--- config.mk ---
export PLATFORM = ihp-sg13g2
export DESIGN_NAME = button_conditioner
export DESIGN_NICKNAME = d
export VERILOG_FILES = /design/src/rtl/button_conditioner.sv
export SDC_FILE = /design/constraint.sdc
export NUM_CORES = 1
export LEC_CHECK = 0
export BUFFER_PORTS_ARGS = -buffer_cell sg13g2_buf_2
export CAP_MARGIN = 10
export CORE_UTILIZATION = 55
export CTS_CLUSTER_DIAMETER = 60
export DETAILED_ROUTE_END_ITERATION = 7
export PLACE_DENSITY = 0.84
export SLEW_MARGIN = 20
export SYNTH_ARGS = -nofsm -noshare
export SYNTH_HDL_FRONTEND = slang
export SYNTH_SLANG_ARGS = --single-unit
--- constraint.sdc ---
create_clock -name clk -period 1.2 [get_ports clk]
set_input_delay 0.06 -clock clk [delete_from_list [all_inputs] [get_ports clk]]
set_output_delay 0.06 -clock clk [all_outputs]
set_load 0.01 [all_outputs]
--- src/rtl/button_conditioner.sv ---
// Purpose: synchronise, debounce and edge-detect raw push-button / switch inputs.
// Latency: an input change that holds is committed DEBOUNCE_CYCLES+3 clk edges after it appears.
// Backpressure: none; level, pulse and toggle outputs are free-running registered values.
module button_conditioner #(
   parameter int                N_BTN           = 4,
   parameter int                DEBOUNCE_CYCLES = 1000000,
   parameter int                CNT_W           = 20,
   parameter logic [N_BTN-1:0]  TOGGLE_MASK     = N_BTN'(1)
) (
   input  logic             clk,
   input  logic             rst,
   input  logic [N_BTN-1:0] btn_in,
   output logic [N_BTN-1:0] btn_level,
   output logic [N_BTN-1:0] btn_rise,
   output logic [N_BTN-1:0] btn_fall,
   output logic [N_BTN-1:0] btn_toggle
);

   // Terminal count: a candidate value is accepted when it is still present
   // with the counter sitting here.
   localparam logic [CNT_W-1:0] CNT_MAX = CNT_W'(DEBOUNCE_CYCLES - 1);

   typedef enum logic [1:0] {
      S_LOW      = 2'd0,
      S_LOW_CHK  = 2'd1,
      S_HIGH     = 2'd2,
      S_HIGH_CHK = 2'd3
   } state_t;

   logic [N_BTN-1:0] sync1;
   logic [N_BTN-1:0] sync2;

   // Two-flop synchroniser on every channel; only sync2 is used downstream.
   always_ff @(posedge clk or negedge rst) begin
      if (!rst) begin
         sync1 <= '0;
         sync2 <= '0;
      end else begin
         sync1 <= btn_in;
         sync2 <= sync1;
      end
   end

   for (genvar i = 0; i < N_BTN; i++) begin : g_ch
      state_t           state;
      state_t           state_nxt;
      logic [CNT_W-1:0] cnt;
      logic [CNT_W-1:0] cnt_nxt;
      logic             commit_press;
      logic             commit_release;
      logic             level_q;
      logic             level_nxt;
      logic             rise_q;
      logic             fall_q;
      logic             toggle_q;
      logic             toggle_nxt;

      // State and hold-counter register.
      always_ff @(posedge clk or negedge rst) begin
         if (!rst) begin
            state <= S_LOW;
            cnt   <= '0;
         end else begin
            state <= state_nxt;
            cnt   <= cnt_nxt;
         end
      end

      // Next-state logic: a candidate value must survive to the terminal
      // count; any reversion during the check window is treated as bounce.
      always_comb begin
         state_nxt      = state;
         cnt_nxt        = cnt;
         commit_press   = 1'b0;
         commit_release = 1'b0;
         case (state)
            S_LOW: begin
               if (sync2[i]) begin
                  state_nxt = S_LOW_CHK;
                  cnt_nxt   = '0;
               end
            end
            S_LOW_CHK: begin
               if (!sync2[i]) begin
                  state_nxt = S_LOW;
                  cnt_nxt   = '0;
               end else if (cnt == CNT_MAX) begin
                  state_nxt    = S_HIGH;
                  cnt_nxt      = '0;
                  commit_press = 1'b1;
               end else begin
                  cnt_nxt = cnt + CNT_W'(1);
               end
            end
            S_HIGH: begin
               if (!sync2[i]) begin
                  state_nxt = S_HIGH_CHK;
                  cnt_nxt   = '0;
               end
            end
            S_HIGH_CHK: begin
               if (sync2[i]) begin
                  state_nxt = S_HIGH;
                  cnt_nxt   = '0;
               end else if (cnt == CNT_MAX) begin
                  state_nxt      = S_LOW;
                  cnt_nxt        = '0;
                  commit_release = 1'b1;
               end else begin
                  cnt_nxt = cnt + CNT_W'(1);
               end
            end
            default: begin
               state_nxt = S_LOW;
               cnt_nxt   = '0;
            end
         endcase
      end

      // Output decode: next level and toggle values from the commit strobes.
      // Unmasked channels never flip, so their toggle stays at its reset 0.
      always_comb begin
         level_nxt = level_q;
         if (commit_press) begin
            level_nxt = 1'b1;
         end else if (commit_release) begin
            level_nxt = 1'b0;
         end
         toggle_nxt = toggle_q ^ (commit_press & TOGGLE_MASK[i]);
      end

      // Output register: keeps every output free of paths from btn_in and
      // makes the rise/fall strobes exactly one cycle wide.
      always_ff @(posedge clk or negedge rst) begin
         if (!rst) begin
            level_q  <= 1'b0;
            rise_q   <= 1'b0;
            fall_q   <= 1'b0;
            toggle_q <= 1'b0;
         end else begin
            level_q  <= level_nxt;
            rise_q   <= commit_press;
            fall_q   <= commit_release;
            toggle_q <= toggle_nxt;
         end
      end

      assign btn_level[i]  = level_q;
      assign btn_rise[i]   = rise_q;
      assign btn_fall[i]   = fall_q;
      assign btn_toggle[i] = toggle_q;
   end

endmodule

==> results.py, run 1 <==
metrics = {
    "timing": {
        "fanout_violations": 1,
        "clock_skew_ps": 6.27,
        "maxSlewHeadroom_pct": 90.8,
        "finalCritPeriodShare_pct": 101,
        "rsz0062_at_grt": "yes",
        "finalSetupViolCount": 2,
        "tns_ps": -29.1,
        "fin_ws_ps": -15.7,
        "slew_viol_final": 0,
        "worstMarginPinSlew_ps": 231,
        "finalCriticalPeriod_ps": 1220,
        "max_clock_freq_ghz": 0.823,
        "hold_violations": 0,
    },
    "route": {
        "wl_per_cell_um": 22.8,
        "drc_errors": 0,
        "vias": 5211,
        "viasPerCell": 6.49,
        "drt_iter0_drc": 339,
        "routedLengthmetal2_mm": 10.0,
        "drtPass1Iterations": 5,
        "wirelength_mm": 18.3,
        "route.metal3.wl_mm": 7.09,
        "drtAntennaViolNets": 0,
        "routed-wl-metal4_mm": 1.15,
    },
    "synth": {
        "muxShareOfSynthArea_pct": 0.350,
        "yosysSeqAreaShare_pct": 51.5,
        "synth_comb_area_leader": "simple AND/OR/NAND/NOR gates",
        "synth-compound-area-share_pct": 9.97,
        "synth_xor_area_share_pct": 5.74,
        "ys_warn_count": 1,
        "syn_area_per_cell_um2": 15.9,
        "yosys.area_share.simple_pct": 26.1,
        "synth_cell_types": 29,
        "synth_seq_cells": 109,
        "syn_area_um2": 10400,
        "syn_inst": 651,
    },
    "power": {
        "vdd_drop_max_uv": 10000,
        "p_int_w": 0.00647,
        "comb_power_share_pct": 12.5,
        "seqPwrFrac_pct": 64.6,
        "p_leak_nw": 448,
        "netSwitchingFraction_pct": 19.7,
        "p_clk_share_pct": 22.9,
        "powerDensity_nw_per_um2": 658,
        "p_total_w": 0.00806,
        "power_switching_w": 0.00159,
    },
    "run": {
        "max_cap_violations": 0,
    },
    "critical_path": {
        "critPathLaunchType": "flip-flop",
        "path_max_fanout": 4,
        "critical_path_required_ps": 1390,
        "crit_path_end_kind": "flip-flop",
        "cp.arrival_ps": 1400,
        "setup.worst_path.class": "reg -> reg",
    },
    "clocking": {
        "tritoncts": "built",
        "cts_buffer_depth": 2,
        "cts_buffers": 17,
        "cts_root_buffer": "buf_4",
        "clkTransAtPathRegs_ps": 40,
        "clock_latency_ps": 340,
        "ctsHtreeMaxLevel": 4,
        "clkSinkCount": 109,
    },
    "floorplanning": {
        "io_pins": 22,
        "die_h_um": 172,
        "coreArea_um2": 18100,
        "start_util_pct": 57.3,
        "fp-row-count": 35,
        "die_w_um": 172,
        "die-area_um2": 29700,
        "taps": 0,
    },
    "global_routing": {
        "grt_max_degree": 17,
        "grt_first_pass_wirelength_mm": 28.8,
        "grt-ovfl-total": 0,
        "antenna_found_initial": 0,
        "grt_pass1_vias": 4849,
        "grtUsageTotal_pct": 8.18,
    },
    "final_layout": {
        "drive_gt1_share_pct": 16.8,
        "fill_cells": 797,
        "layout.nets": 808,
        "diodes": 0,
        "synthToLayoutAreaGrowth_pct": 18.1,
        "multi_input_area_um2": 4630,
        "seq_area_um2": 5380,
        "fin_util_pct": 67.7,
    },
    "run_status": {
        "violations": "max-fanout violations, negative setup slack",
        "status": "finished, violations left",
    },
    "place": {
        "gp_congestion": 0.472,
        "hpwl_mm": 13.0,
        "io_buffers": 18,
    },
    "hold_path": {
        "hold_class": "in -> reg",
    },
}
[metal layers]
layer   up-vias  track usage, %  part of all wire (%)
Metal1     2634               -                     -
Metal2     2345            22.4                    55
Metal3      230            11.3                    39
Metal4        2           0.245                   6.3
Metal5        -               0                 0.082
[sequential cells by signal, indices dropped and copies added (netlist names)]
register	count
g_ch.cnt	80
g_ch.fall_q	4
g_ch.state	8
g_ch.rise_q	4
g_ch.level_q	4
sync1	4
sync2	4
g_ch.toggle_q	1
[power groups by stage]
stage	Clock, W	Combinational [W]	Sequential [W]
after floorplan	0	0.000591	0.00524
after global placement	0	0.000897	0.00524
after detailed placement	0	0.000939	0.00525
after CTS	0.00188	0.000950	0.00519
after global routing	0.00201	0.00112	0.00521
final	0.00184	0.00101	0.00521
[cell usage after synthesis, drive strengths merged]
| cell | instances | area [um2] |
|---|---|---|
| a21o | 7 | 88.9 |
| a21oi | 35 | 318 |
| a22oi | 11 | 119 |
| and2 | 6 | 54.4 |
| and3 | 8 | 102 |
| and4 | 7 | 102 |
| buf | 59 | 452 |
| dfrbpq | 109 | 5340 |
| inv | 36 | 196 |
| mux2 | 2 | 36.3 |
| nand2 | 60 | 435 |
| nand2b | 9 | 81.6 |
| nand3 | 58 | 526 |
| nand3b | 8 | 102 |
| nand4 | 41 | 446 |
| nor2 | 46 | 334 |
| nor2b | 6 | 54.4 |
| nor3 | 20 | 189 |
| nor4 | 16 | 185 |
| o21ai | 56 | 508 |
| or2 | 5 | 45.4 |
| or3 | 3 | 38.1 |
| or4 | 1 | 14.5 |
| tielo | 1 | 7.26 |
| xnor2 | 18 | 261 |
| xor2 | 23 | 334 |
[cell usage in the layout, fill, tap and decap left out, types with 9 or more instances in the layout]
master and count:
buf_8 22, a21oi_1 32, nand2b_1 9, nor2_1 40, o21ai_1 56, dfrbpq_2 20
nand2_1 57, xor2_1 23, a22oi_1 11, inv_1 39, dfrbpq_1 89, buf_2 48
nor3_2 13, xnor2_1 18, nor4_2 11, buf_1 128, nand4_1 41, nand3_1 58
[cell type report]
cell class | instances | area share, %
clock buffer | 17 | 3.20
clock inverter | 3 | 0.133
inverter | 36 | 1.60
multi-input combinational | 446 | 37.8
sequential | 109 | 43.9
tie | 3 | 0.178
timing repair buffer | 189 | 13.2
[worst paths after layout]
kind / start / to / slack (ps) / cells after the start
setup / recovery: g_ch[1].cnt[4] / g_ch[1].cnt[12] / -20 / 6
hold / removal: btn_in[3] / sync1[3] / 190 / 2
setup reg to reg: g_ch[1].cnt[4] / g_ch[1].cnt[12] / -20 / 6
hold reg to reg: sync1[1] / sync2[1] / 200 / 0
max in group asynchronous: rst / g_ch[0].rise_q / 410 / 4
min in group asynchronous: rst / sync1[3] / 340 / 2
[through the flow]
stage	std cells	hold slack, ps	worst slack, ps	instance area, um2
3_3_place_gp	739	153	42.6	11100
5_1_grt	803	156	-86.9	12300
6_report	803	187	-15.7	12300
2_1_floorplan	653	92.2	12.5	10400
3_5_place_dp	739	154	-26.1	11100
4_1_cts	771	170	2.84	11600
[repair_timing]
action                                  CTS  global route
resized for setup                         2            82
endpoints found under the setup margin   14            62
pin swaps                                 5            50
setup buffers                             7            33
hold buffers                              5             0
hold endpoints to repair                  5             0
[worst max-delay path, cell delays in order (launching register included)]
cell,delay (ps)
dfrbpq_1,220
nand3_1,120
buf_1,150
nor3_2,140
buf_2,130
nand3_1,140
o21ai_1,160
[logic make-up (layout without fill, tap and decap cells)]
family | Yosys count | in the layout
and+or+nand+nor | 294 | 294
AOI/OAI and AO/OA | 109 | 109
DFF | 109 | 109
buffers and inverters | 95 | 245
xor gates and xnor gates | 41 | 41
muxes | 2 | 2
other | 1 | 3
Note: power is estimated with default switching activity, not from simulation.
==> inputs of run 2 (changes only) <==
PLACE_DENSITY = 0.86   (was 0.84)
RECOVER_POWER = 25   (was not set)
==> run 2 against run 1 <==
  * The flow still finishes with violations (max-fanout violations, negative setup slack)
  * Global-route usage up 0.26 points
  * Routed wire length is 1.7% higher
  * Register-to-register slack about the same
  * Non-clock buffer count down 7
  * Die area stayed put
  * Final area down 1.2%
  * Via count grew 0.15%
  * Total power grew 0.40%
  * Sequential share of layout area rose by 0.57 points
  * First-iteration DRC count increased by 18%
  * Maximum frequency up 0.63%
  * Flip-flop and latch count did not move
  * Largest cell class unchanged
  * Largest power group unchanged
==> results.py, run 2 (synthesized netlist as in run 1, its figures left out) <==
metrics = {
    "global_routing": {
        "top_usage_layer": "Metal2",
        "grtUsageTotal_pct": 8.44,
        "use_metal4_pct": 0.552,
        "grt_max_degree": 17,
        "grt_first_pass_wirelength_mm": 29.8,
        "grt-ovfl-total": 0,
        "metal2_usage_pct": 22.8,
        "grt_pass1_vias": 4957,
        "metal3_usage_pct": 11.7,
        "antenna_found_initial": 0,
    },
    "floorplanning": {
        "start_util_pct": 57.3,
        "taps": 0,
        "coreArea_um2": 18100,
        "die_h_um": 172,
        "die_w_um": 172,
        "die-area_um2": 29700,
        "fp-row-count": 35,
        "io_pins": 22,
    },
    "timing": {
        "finalCritPeriodShare_pct": 101,
        "finalSetupViolCount": 2,
        "worstMarginPinSlew_ps": 269,
        "max_clock_freq_ghz": 0.828,
        "finalCriticalPeriod_ps": 1210,
        "maxSlewHeadroom_pct": 89.3,
        "fanout_violations": 1,
        "rsz0062_at_grt": "yes",
        "hold_violations": 0,
        "fin_ws_ps": -8.10,
        "slew_viol_final": 0,
        "clock_skew_ps": 6.57,
        "tns_ps": -11.8,
    },
    "final_layout": {
        "layout.nets": 801,
        "diodes": 0,
        "final_common_cell": "buf_1",
        "top_regs": "g_ch.cnt (80), g_ch.state (8)",
        "largest_register_ffs": 80,
        "layout_common_cells": "buf_1, dfrbpq_1, nand2_1",
        "largest-register": "g_ch.cnt",
        "final_cells": 796,
        "synthToLayoutAreaGrowth_pct": 16.7,
        "drive_gt1_share_pct": 15.1,
    },
    "critical_path": {
        "crit_slowest_cell": "dfrbpq_1",
        "crit_path_end_kind": "flip-flop",
        "cp.arrival_ps": 1430,
        "critical_path_required_ps": 1420,
        "path_max_fanout": 4,
        "crit_family": "simple AND/OR/NAND/NOR gates",
        "cp_slowest_stage_delay_ps": 210,
        "path_cells": "nor4_1 > nor2b_1 > nand4_1 > buf_2 > o21ai_1 > a21o_1",
        "path_buf_inv": 1,
        "setup.worst_path.class": "reg -> reg",
        "critPathLaunchType": "flip-flop",
    },
    "power": {
        "p_leak_nw": 458,
        "vdd_drop_max_uv": 17300,
        "powerDensity_nw_per_um2": 669,
    },
    "clocking": {
        "cts_buffer_depth": 2,
        "cts_buffers": 17,
        "clkTransAtPathRegs_ps": 40,
        "tritoncts": "built",
        "ctsHtreeMaxLevel": 4,
        "clock_latency_ps": 340,
        "clkSinkCount": 109,
        "cts_root_buffer": "buf_4",
    },
    "place": {
        "gp_congestion": 0.467,
        "dp_slack_ps": 8.94,
        "hpwl_mm": 13.3,
        "io_buffers": 18,
        "dp.cells": 732,
    },
    "route": {
        "vias": 5219,
        "drtAntennaViolNets": 0,
        "viasPerCell": 6.56,
        "wl_per_cell_um": 23.4,
        "routed-wl-metal4_mm": 1.31,
        "wirelength_mm": 18.6,
        "drt_iter0_drc": 399,
        "routedLengthmetal2_mm": 10.1,
        "drtPass1Iterations": 5,
        "route.metal3.wl_mm": 7.23,
        "drc_errors": 0,
    },
    "run_status": {
        "status": "finished, violations left",
        "violations": "max-fanout violations, negative setup slack",
    },
    "hold_path": {
        "hold_class": "in -> reg",
    },
    "run": {
        "max_cap_violations": 0,
    },
}
## run 2: cell types whose count changed in the layout (fill, tap and decap cells not counted), moves of 3 or more
cell | previous run | this run
nor4_1 | 5 | 8
buf_8 | 22 | 19
buf_2 | 48 | 41
buf_4 | 3 | 6
nor4_2 | 11 | 8
## run 2: timing repair
| item | in CTS | in global routing |
|---|---|---|
| pin swaps | 1 | 40 |
| endpoints found under the hold margin | 5 | 0 |
| hold buffers | 5 | 0 |
| endpoints found under the setup margin | 2 | 60 |
| resized for setup | 1 | 70 |
| setup buffers | 2 | 37 |
## run 2: report_power, final
part           internal [W]  switching [W]
combinational      0.000341       0.000688
sequential          0.00513      0.0000880
clock               0.00101       0.000831
total               0.00648        0.00161
## run 2: final timing paths
kind | slack (ps) | to | from | cells after the start
worst max-delay path | -8 | g_ch[0].level_q | g_ch[0].cnt[7] | 6
worst min-delay path | 180 | sync1[1] | btn_in[1] | 2
worst max register to register | -8 | g_ch[0].level_q | g_ch[0].cnt[7] | 6
worst min register to register | 190 | sync2[1] | sync1[1] | 0
max in group asynchronous | 320 | g_ch[0].cnt[17] | rst | 4
min in group asynchronous | 390 | g_ch[3].cnt[14] | rst | 2
## run 2: area by class of cell
cell class / instances / area, um2
Clock buffer: 17 / 392
Timing Repair Buffer: 182 / 1530
Multi-Input combinational cell: 446 / 4570
Clock inverter: 3 / 16.3
Inverter: 36 / 198
Sequential cell: 109 / 5380
Fill cell: 788 / 6000
Tie cell: 3 / 21.8
## run 2: metal layers
layer	vias up	share of wire [%]
Metal1	2619	-
Metal2	2344	54
Metal3	256	39
Metal4	0	7.0
Metal5	-	0
## run 2: metrics by stage
| stage | instance area (um2) | power [W] | hold slack, ps | utilization [%] |
|---|---|---|---|---|
| final | 12100 | 0.00809 | 182 | 66.9 |
| after detailed placement | 11000 | 0.00618 | 152 | 60.9 |
| after floorplan | 10400 | 0.00583 | 92.2 | - |
| after global routing | 12100 | 0.00838 | 149 | 66.9 |
| after global placement | 11000 | 0.00612 | 152 | 60.9 |
| after CTS | 11500 | 0.00802 | 168 | 63.8 |
==> inputs of run 3 (changes only) <==
CORE_UTILIZATION = 56   (was 55)
CTS_BUF_LIST = sg13g2_buf_8   (was not set)
MAX_ROUTING_LAYER = Metal4   (was not set)
PLACE_DENSITY = 0.87   (was 0.86)
SKIP_CTS_REPAIR_TIMING = 1   (was not set)
==> run 3 against run 2 <==
  * The flow finishes with violations (max-fanout violations)
  * Critical path type unchanged
  * Total power hardly changed
  * Sequential power hardly changed
  * Flip-flop and latch count stayed put
  * Sequential share of layout area is 0.52 points higher
  * Routed wire length is 0.68% lower
  * Highest routed layer unchanged
  * Count of clock-buffer cells in the layout stayed put
  * Critical path depth is 1 higher
  * Clock power hardly changed
==> results.py, run 3 (synthesized netlist as in run 1, its figures left out) <==
metrics = {
    "run_status": {
        "status": "finished, violations left",
        "violations": "max-fanout violations",
    },
    "critical_path": {
        "critPathLaunchType": "flip-flop",
        "cp.arrival_ps": 1280,
        "path_max_fanout": 7,
        "crit_path_end_kind": "flip-flop",
        "setup.worst_path.class": "reg -> reg",
        "reg2reg_depth": 7,
        "critical_path_required_ps": 1300,
    },
    "route": {
        "route.metal3.wl_mm": 7.05,
        "drtPass1Iterations": 5,
        "routed-wl-metal4_mm": 1.18,
        "drc_errors": 0,
        "drtAntennaViolNets": 0,
        "drt_iter0_drc": 373,
        "viasPerCell": 6.70,
        "vias": 5269,
        "routedLengthmetal2_mm": 10.2,
        "wirelength_mm": 18.5,
        "highest_layer": "Metal4",
        "wl_per_cell_um": 23.5,
    },
    "floorplanning": {
        "start_util_pct": 57.9,
        "die_h_um": 171,
        "die-area_um2": 29300,
        "taps": 0,
        "die_w_um": 171,
        "io_pins": 22,
        "fp-row-count": 35,
        "coreArea_um2": 17900,
    },
    "final_layout": {
        "final_common_cell": "buf_1",
        "layout.nets": 792,
        "diodes": 0,
        "top_regs": "g_ch.cnt (80), g_ch.state (8)",
        "final_cells": 787,
        "layout_common_cells": "buf_1, dfrbpq_1, nand2_1",
        "largest_register_ffs": 80,
        "largest-register": "g_ch.cnt",
        "synthToLayoutAreaGrowth_pct": 15.2,
        "drive_gt1_share_pct": 14.5,
        "fin_area_um2": 11900,
    },
    "timing": {
        "tns_ps": 0,
        "rsz0062_at_grt": "yes",
        "worstMarginPinSlew_ps": 249,
        "slew_viol_final": 0,
        "finalCritPeriodShare_pct": 97.8,
        "finalCriticalPeriod_ps": 1170,
        "clock_skew_ps": 5.50,
        "max_clock_freq_ghz": 0.852,
        "finalSetupViolCount": 0,
        "fanout_violations": 1,
        "hold_violations": 0,
        "maxSlewHeadroom_pct": 90.1,
    },
    "place": {
        "hpwl_mm": 13.2,
        "dpl-instance-area_um2": 11000,
        "io_buffers": 18,
        "dp.cells": 733,
        "gp_congestion": 0.581,
    },
    "clocking": {
        "clkTransAtPathRegs_ps": 30,
        "ctsHtreeMaxLevel": 4,
        "tritoncts": "built",
        "cts_buffers": 17,
        "clock_latency_ps": 230,
        "cts_buffer_depth": 2,
        "cts_root_buffer": "buf_8",
        "clkSinkCount": 109,
    },
    "power": {
        "p_int_w": 0.00649,
        "comb_power_share_pct": 12.4,
        "p_leak_nw": 453,
        "vdd_drop_max_uv": 8830,
        "powerDensity_nw_per_um2": 678,
        "p_clk_share_pct": 23.1,
        "power_switching_w": 0.00161,
        "netSwitchingFraction_pct": 19.8,
        "p_total_w": 0.00809,
        "seqPwrFrac_pct": 64.4,
    },
    "global_routing": {
        "antenna_found_initial": 0,
        "grtUsageTotal_pct": 11.4,
        "grt_first_pass_wirelength_mm": 29.0,
        "grt_max_degree": 17,
        "grt_pass1_vias": 4854,
        "grt-ovfl-total": 0,
    },
    "hold_path": {
        "hold_depth": 0,
        "hold_class": "reg -> reg",
    },
    "run": {
        "max_cap_violations": 0,
    },
}
run 3: layer usage:
metal	track usage, %	vias up
Metal1	-	2609
Metal2	23.4	2399
Metal3	11.0	261
Metal4	0.0779	0
Metal5	-	-
run 3: worst max-delay path, stage by stage (launching register included):
cell	delay, ps
dfrbpq_1	200
nand3_1	160
nor2_2	100
buf_2	130
buf_1	100
nand4_1	140
or3_1	170
nand3_1	60
run 3: final timing paths:
| path | from | end | slack (ps) |
|---|---|---|---|
| setup / recovery | g_ch[2].cnt[4] | g_ch[2].cnt[19] | 30 |
| hold / removal | sync1[1] | sync2[1] | 200 |
| setup reg to reg | g_ch[2].cnt[4] | g_ch[2].cnt[19] | 30 |
| hold reg to reg | sync1[1] | sync2[1] | 200 |
| max in group asynchronous | rst | g_ch[0].state[0] | 520 |
| min in group asynchronous | rst | g_ch[3].cnt[12] | 280 |
run 3: power groups by stage:
| stage | sequential, W | clock (W) | combinational [W] |
|---|---|---|---|
| 2_1_floorplan | 0.00524 | 0 | 0.000591 |
| 3_3_place_gp | 0.00524 | 0 | 0.000858 |
| 3_5_place_dp | 0.00525 | 0 | 0.000918 |
| 4_1_cts | 0.00520 | 0.00191 | 0.000931 |
| 5_1_grt | 0.00523 | 0.00202 | 0.00111 |
| 6_report | 0.00522 | 0.00187 | 0.00101 |
run 3: layout make-up:
cell class              count  area, um2
clock inverters             3       16.3
repair buffers            173       1400
inverters                  36        196
tie cells                   3       21.8
flip-flops and latches    109       5370
fillers                   792       5970
multi-input cells         446       4530
clock buffers              17        401
run 3: metrics by stage:
stage                     hold slack, ps  util [%]  worst slack, ps
final                                196      66.7             26.5
after global routing                 203      66.7            -68.8
after CTS                          -98.4      63.8            -63.2
after detailed placement             152      61.5            -24.7
after global placement               153      61.5             18.6
after floorplan                     92.2         -             12.5
